## src/rtl/cacheline_adaptor.sv

```systemverilog
// cacheline_adaptor: bridges a cache that moves whole cachelines to a memory
// that moves fixed-width beats. One line transfer is split into (or assembled
// from) s_line/s_burst beats, with a one-cycle completion pulse to the cache.
module cacheline_adaptor #(
  parameter int s_line  = 256,
  parameter int s_burst = 64
) (
  input  logic               clk,
  input  logic               rst,
  input  logic [s_line-1:0]  line_i,
  output logic [s_line-1:0]  line_o,
  input  logic [31:0]        address_i,
  input  logic               read_i,
  input  logic               write_i,
  output logic               resp_o,
  input  logic [s_burst-1:0] burst_i,
  output logic [s_burst-1:0] burst_o,
  output logic [31:0]        address_o,
  output logic               read_o,
  output logic               write_o,
  input  logic               resp_i
);

  localparam int BEATS = s_line / s_burst;
  localparam int CNT_W = $clog2(BEATS);

  typedef enum logic [1:0] {IDLE, RD_BURST, WR_BURST, DONE} state_t;

  state_t              r_state;
  logic [CNT_W-1:0]    r_cnt;
  logic [31:5]         r_addr;
  logic [s_line-1:0]   r_wline;
  logic [s_line-1:0]   r_rline;

  logic                w_last;
  logic                w_active;
  logic [4:0]          w_unused_offset;

  // Byte offset within the line never reaches memory; bursts are line-aligned.
  assign w_unused_offset = address_i[4:0];

  assign w_last   = (r_cnt == CNT_W'(BEATS - 1));
  assign w_active = (r_state == RD_BURST) || (r_state == WR_BURST);

  // Control FSM: accepts a request in IDLE, counts beats, pulses completion
  always_ff @(posedge clk or negedge rst) begin
    if (!rst) begin
      r_state <= IDLE;
      r_cnt   <= '0;
      r_addr  <= '0;
      r_wline <= '0;
      r_rline <= '0;
    end else begin
      case (r_state)
        IDLE: begin
          // Write wins when both requests arrive together.
          if (write_i) begin
            r_addr  <= address_i[31:5];
            r_wline <= line_i;
            r_state <= WR_BURST;
          end else if (read_i) begin
            r_addr  <= address_i[31:5];
            r_state <= RD_BURST;
          end
        end
        RD_BURST: begin
          if (resp_i) begin
            r_rline[r_cnt*s_burst +: s_burst] <= burst_i;
            r_cnt <= r_cnt + CNT_W'(1);
            if (w_last) r_state <= DONE;
          end
        end
        WR_BURST: begin
          if (resp_i) begin
            r_cnt <= r_cnt + CNT_W'(1);
            if (w_last) r_state <= DONE;
          end
        end
        DONE: begin
          // Requests seen here are dropped; the cache must still hold them next cycle.
          r_state <= IDLE;
        end
        default: r_state <= IDLE;
      endcase
    end
  end

  // Outputs decode purely from registered state, so nothing combinational
  // from the inputs reaches the pins.
  assign read_o    = (r_state == RD_BURST);
  assign write_o   = (r_state == WR_BURST);
  assign resp_o    = (r_state == DONE);
  assign address_o = w_active ? {r_addr, 5'b0} : 32'h0;
  assign burst_o   = (r_state == WR_BURST) ? r_wline[r_cnt*s_burst +: s_burst] : '0;
  assign line_o    = r_rline;

endmodule
```

## config.mk

```make
export PLATFORM = ihp-sg13g2
export DESIGN_NAME = cacheline_adaptor
export DESIGN_NICKNAME = d
export VERILOG_FILES = /design/src/rtl/cacheline_adaptor.sv
export SDC_FILE = /design/constraint.sdc
export NUM_CORES = 1
export LEC_CHECK = 0
export ABC_AREA = 1
export BUFFER_PORTS_ARGS = -buffer_cell sg13g2_buf_2
export CAP_MARGIN = 15
export CORE_ASPECT_RATIO = 0.75
export CORE_MARGIN = 24
export CORE_UTILIZATION = 57
export DETAILED_ROUTE_END_ITERATION = 10
export MAX_ROUTING_LAYER = Metal4
export PLACE_DENSITY_LB_ADDON = 0.08
export SLEW_MARGIN = 30
export SYNTH_ARGS = -nofsm -noshare
export SYNTH_HDL_FRONTEND = slang
export SYNTH_SLANG_ARGS = --single-unit
```

## constraint.sdc

```tcl
create_clock -name clk -period 2.85 [get_ports clk]
set_clock_uncertainty 0.05 [all_clocks]
set_input_delay 0.4275 -clock clk [delete_from_list [all_inputs] [get_ports clk]]
set_output_delay 0.4275 -clock clk [all_outputs]
set_load 0.01 [all_outputs]
```

# After elaboration in Yosys (flattened, before gate mapping)
# Index checks and enable logic that the tools add are counted.
[word_totals]
ff_bits = 543
in_bits = 357
output_inout_bits = 355
elab_cells = 36
[classes]
addsub = 2
eq_ne = 7
n_shift = 3
n_mux = 10
reduce_logical = 9
[ops]
columns = ["cell", "count"]
rows = [
  ["256-bit bitwise mux", 1],
  ["64-bit by 34-bit variable shift with 256-bit output (first input constant)", 1],
  ["256-bit by 9-bit variable part select with 64-bit output", 1],
  ["64-bit by 34-bit variable part select with 256-bit output", 1],
  ["64-bit 2-to-1 mux", 1],
  ["27-bit 2-to-1 mux", 2],
  ["8-bit negator with 34-bit output", 1],
  ["32-bit 2-to-1 mux", 1],
  ["2-bit 2-to-1 mux", 4],
  ["2-bit AND reduction", 4],
  ["2-bit equality test (second input constant)", 3],
  ["2-bit case mux with 3 select lines", 1],
  ["2-bit by 1-bit inequality test with 1-bit output (second input constant)", 2],
  ["3-bit inequality test (second input constant)", 1],
  ["3-bit AND reduction", 1],
  ["2-bit by 1-bit adder with 2-bit output (second input constant)", 1],
  ["2-bit by 1-bit equality test with 1-bit output (second input constant)", 1],
  ["2-bit logical NOT", 1],
  ["2-bit nonzero test", 1],
  ["2-bit OR reduction", 1],
  ["1-bit logical OR", 1],
]

# Logic depth before layout (Yosys ltp)
[logic_depth]
ltp_word = 4
mapped_depth = 10
depth_no_buf = 6

# Least setup slack after synthesis
# Ideal clock, no wire load.
[synth_path]
path_type = "register to output"
from = "reg r_cnt[1]"
to = "out burst_o[14]"
arrival_time_ns = 0.795
t_required_ns = 2.372
path_slack_ns = 1.578
path_stages_with_launch = 10
n_path_buf = 4
cell_sequence = "dfrbpq_1 -> buf_2 -> inv_2 -> nand2_1 -> buf_2 -> buf_8 -> buf_4 -> o21ai_1 -> nor2_1 -> nor2_1"
[synth_between]
elab_chain_cells = 2
[synth_rtl]
columns = ["item", "line", "source"]
rows = [
  ["from (decl)", "30", "logic [CNT_W-1:0] r_cnt;"],
  ["from (signal assigned)", "69", "r_cnt <= r_cnt + CNT_W'(1);"],
  ["from (signal assigned)", "75", "r_cnt <= r_cnt + CNT_W'(1);"],
  ["256-bit by 9-bit variable part select with 64-bit output", "94", "assign burst_o = (r_state == WR_BURST) ? r_wline[r_cnt*s_burst +: s_burst] : '0;"],
  ["64-bit 2-to-1 mux", "94", ""],
  ["to (decl)", "17", "output logic [s_burst-1:0] burst_o,"],
]
# Every way passes these cells.

# Worst setup path in the final report
[layout_path]
from = "reg r_cnt[0]"
to = "out burst_o[57]"
# The elaborated chain is that of the path after synthesis.

==> flow_summary.toml <==
[routing]
route.detailed.wl_per_inst_um = 34.25
routed_wirelength_um = 112100
wl_metal2_um = 64110
dr_total_vias = 19910
drtPass1Iterations = 5
drt_iter0_drc = 1369
postRouteAntennaNets = 0
avgViaCountPerCell = 6.082
route.detailed.drc = 0
metal4WireLength_um = 5522
wl_metal3_um = 42450

[setup_path]
regToRegStartpoint = "r_cnt[0]"
start_kind = "flip-flop"
reg2reg_depth = 8
worst-endpoint-arrival_ns = 1.85
path_max_fanout = 8
crit_type = "reg2out"
reg2reg_slack_ns = 0.94
r2r_end = "line_o[26]"
cp.required_ns = 2.37
cp-end-kind = "output port"

[clock_tree]
clk_pin_slew_ns = 0.02
tritoncts = "built"
cts_hold_buf = 0
clk_latency_ns = 0.32
post_cts_resized = 0
ctsLongestPathBuffers = 3
clockRootBuffer = "buf_16"
clock-sinks = 543
cts_made_buffers = 85
postCtsSetupBuffers = 0
h-tree-depth = 4

[status]
status = "finished with violations"
failed_checks = "fanout limit"

[layout]
drive_gt1_frac = 0.2979
nets = 3619
final_area_um2 = 54280
fill_cells = 3406
area_growth_pct = 22.93
num_antenna_cells = 0

[worst_hold_path]
min_delay_worst_endpoint = "r_addr[5]"
worstHoldStart = "r_addr[5]"
hold_class = "reg2reg"
hold_path_depth = 2

[yosys]
ys.flop_type = "dfrbpq_1"
ys_types = 25
syn_area_um2 = 44150
syn_inst = 2319
ys_ff_latch = 543
synth-compound-area-share = 0.1230
yosysTopAreaCellShare = 0.6025
netlist_top_cells_area = "dfrbpq_1 (60%), nor2_1 (6.4%), mux2_1 (5.3%)"
muxShareOfSynthArea = 0.05260
synth_comb_area_leader = "simple AND/OR/NAND/NOR gates"
synth_area_per_cell_um2 = 19.04
ys_warn_count = 1
synthSimpleGateAreaFrac = 0.1257
ys_seq_area_frac = 0.6025
synth-xor-area-share = 0.0009862
synth_top_cell_by_area = "dfrbpq_1"

[power]
powerDensity_nw_per_um2 = 593.5
p_leak_uw = 1.820
irDropWorstVdd_mv = 8.930

[timing]
timing.fmax_mhz = 429.7
setup_viol = 0
worstMarginPinSlew_ns = 0.4690
fanout_violations = 1
min_period_ns = 2.327
drv_slew = 0
timing.final.crit_share = 0.8166
slew_headroom = 0.8130
tns_ns = 0
final_hold_viol_count = 0
grt_setup_unrepaired = "false"

[global_route]
grt_util_metal3 = 0.1790
use_metal2 = 0.3575
gr-usage-metal4 = 0.009748
grt_antenna_before_repair = 0
grt_usage = 0.1818
grt_max_degree = 17
overflow = 0
top_usage_layer = "Metal2"
grt_first_pass_wirelength_um = 161500
grt_pass1_vias = 20290

[floorplan]
die_x_um = 369.4
start_util = 0.5774
core_um2 = 76470
num_rows = 63
dieHeight_um = 289.0
dieArea_um2 = 106800
ios = 712
tap_cells = 0

[placement]
finalWeightedCongestion = 0.7219
dpl-instance-area_um2 = 49870
hpwl_um = 91690
portBuffers = 701

[flow_run]
drv_cap = 0
[metal layers]
| layer | vias to the layer above | share of wire |
|---|---|---|
| Metal1 | 9775 | - |
| Metal2 | 9625 | 0.57 |
| Metal3 | 507 | 0.38 |
| Metal4 | 0 | 0.049 |
| Metal5 | - | 0 |
[where the power goes]
group | internal, uW | total, uW | switching [uW]
logic | 3590 | 8490 | 4890
registers | 15200 | 16400 | 1210
clock network | 4940 | 7290 | 2350
total | 23800 | 32200 | 8450
[cells by family after synthesis]
| family | Yosys count |
|---|---|
| other cells | 1 |
| simple gates | 723 |
| xor+xnor | 3 |
| compound gates | 541 |
| buf+inv | 380 |
| mux | 128 |
| flops | 543 |
[registers in the layout, indices dropped and copies added (netlist names)]
register	cells
r_state	2
line_o	256
r_wline	256
r_addr	27
r_cnt	2
[cell usage after synthesis (2+ instances only)]
library cell,n
buf_1,12
xor2_1,2
a21oi_1,224
buf_16,24
nor2_1,392
nand2_1,233
inv_1,222
nor2b_1,28
nor2b_2,2
nor2_2,61
mux2_1,128
nand3b_1,2
o21ai_1,221
a21oi_2,96
buf_4,35
buf_2,50
dfrbpq_1,543
nand3_1,3
buf_8,35
[area by class of cell]
| class | instances | area [um2] | area share |
|---|---|---|---|
| inverter | 224 | 1234 | 0.02273 |
| clock buffer | 97 | 4400 | 0.08107 |
| multi-input combinational | 1395 | 13350 | 0.2459 |
| sequential | 543 | 26600 | 0.4901 |
| timing repair buffer | 1008 | 8651 | 0.1594 |
| clock inverter | 1 | 5.443 | 0.0001003 |
| tie | 5 | 36.29 | 0.0006686 |
[through the flow]
stage	utilization	worst slack [ns]	std cells	power, uW	hold WS (ns)
after CTS	0.7098	0.4743	3273	32250	0.1822
final	0.7098	0.5226	3273	32210	0.2343
after global placement	0.6521	0.8796	3175	24680	0.2264
after global routing	0.7098	0.3309	3273	33590	0.1871
after floorplan	-	1.578	2323	21350	0.2158
after detailed placement	0.6521	0.8527	3175	24930	0.2294
[worst max-delay path: stages, from the launching register on]
cell      delay, ns
dfrbpq_1       0.25
nand2_1        0.33
buf_1          0.26
buf_1          0.23
o21ai_1        0.22
nor2_1         0.07
nor2_1         0.06
buf_2          0.10
[cell usage in the layout, fill, tap and decap left out]
cell,Yosys,routed
inv_1,222,223
buf_2,50,711
o21ai_1,221,221
mux2_1,128,128
nand2b_1,1,1
buf_8,35,1
a21oi_2,96,96
inv_2,1,1
nor2b_1,28,28
nand3b_1,2,2
a21oi_1,224,224
tielo,1,5
nand3_1,3,3
nor2b_2,2,2
buf_16,24,97
nor2_1,392,392
dfrbpq_1,543,543
xor2_1,2,2
buf_1,12,292
nand2_1,233,233
buf_4,35,4
nand2_2,1,1
inv_8,1,1
xnor2_1,1,1
nor2_2,61,61
[worst max-delay path by stage]
stage | start | end | slack [ns] | depth (start not counted)
after floorplan | r_cnt[1] | burst_o[14] | 1.58 | 9
after global placement | r_cnt[0] | burst_o[59] | 0.88 | 9
after detailed placement | r_cnt[0] | burst_o[59] | 0.85 | 9
after CTS | r_cnt[0] | burst_o[59] | 0.47 | 9
after global routing | r_cnt[0] | burst_o[59] | 0.33 | 9
final | r_cnt[0] | burst_o[57] | 0.52 | 7
(Power assumes the default switching activity.)
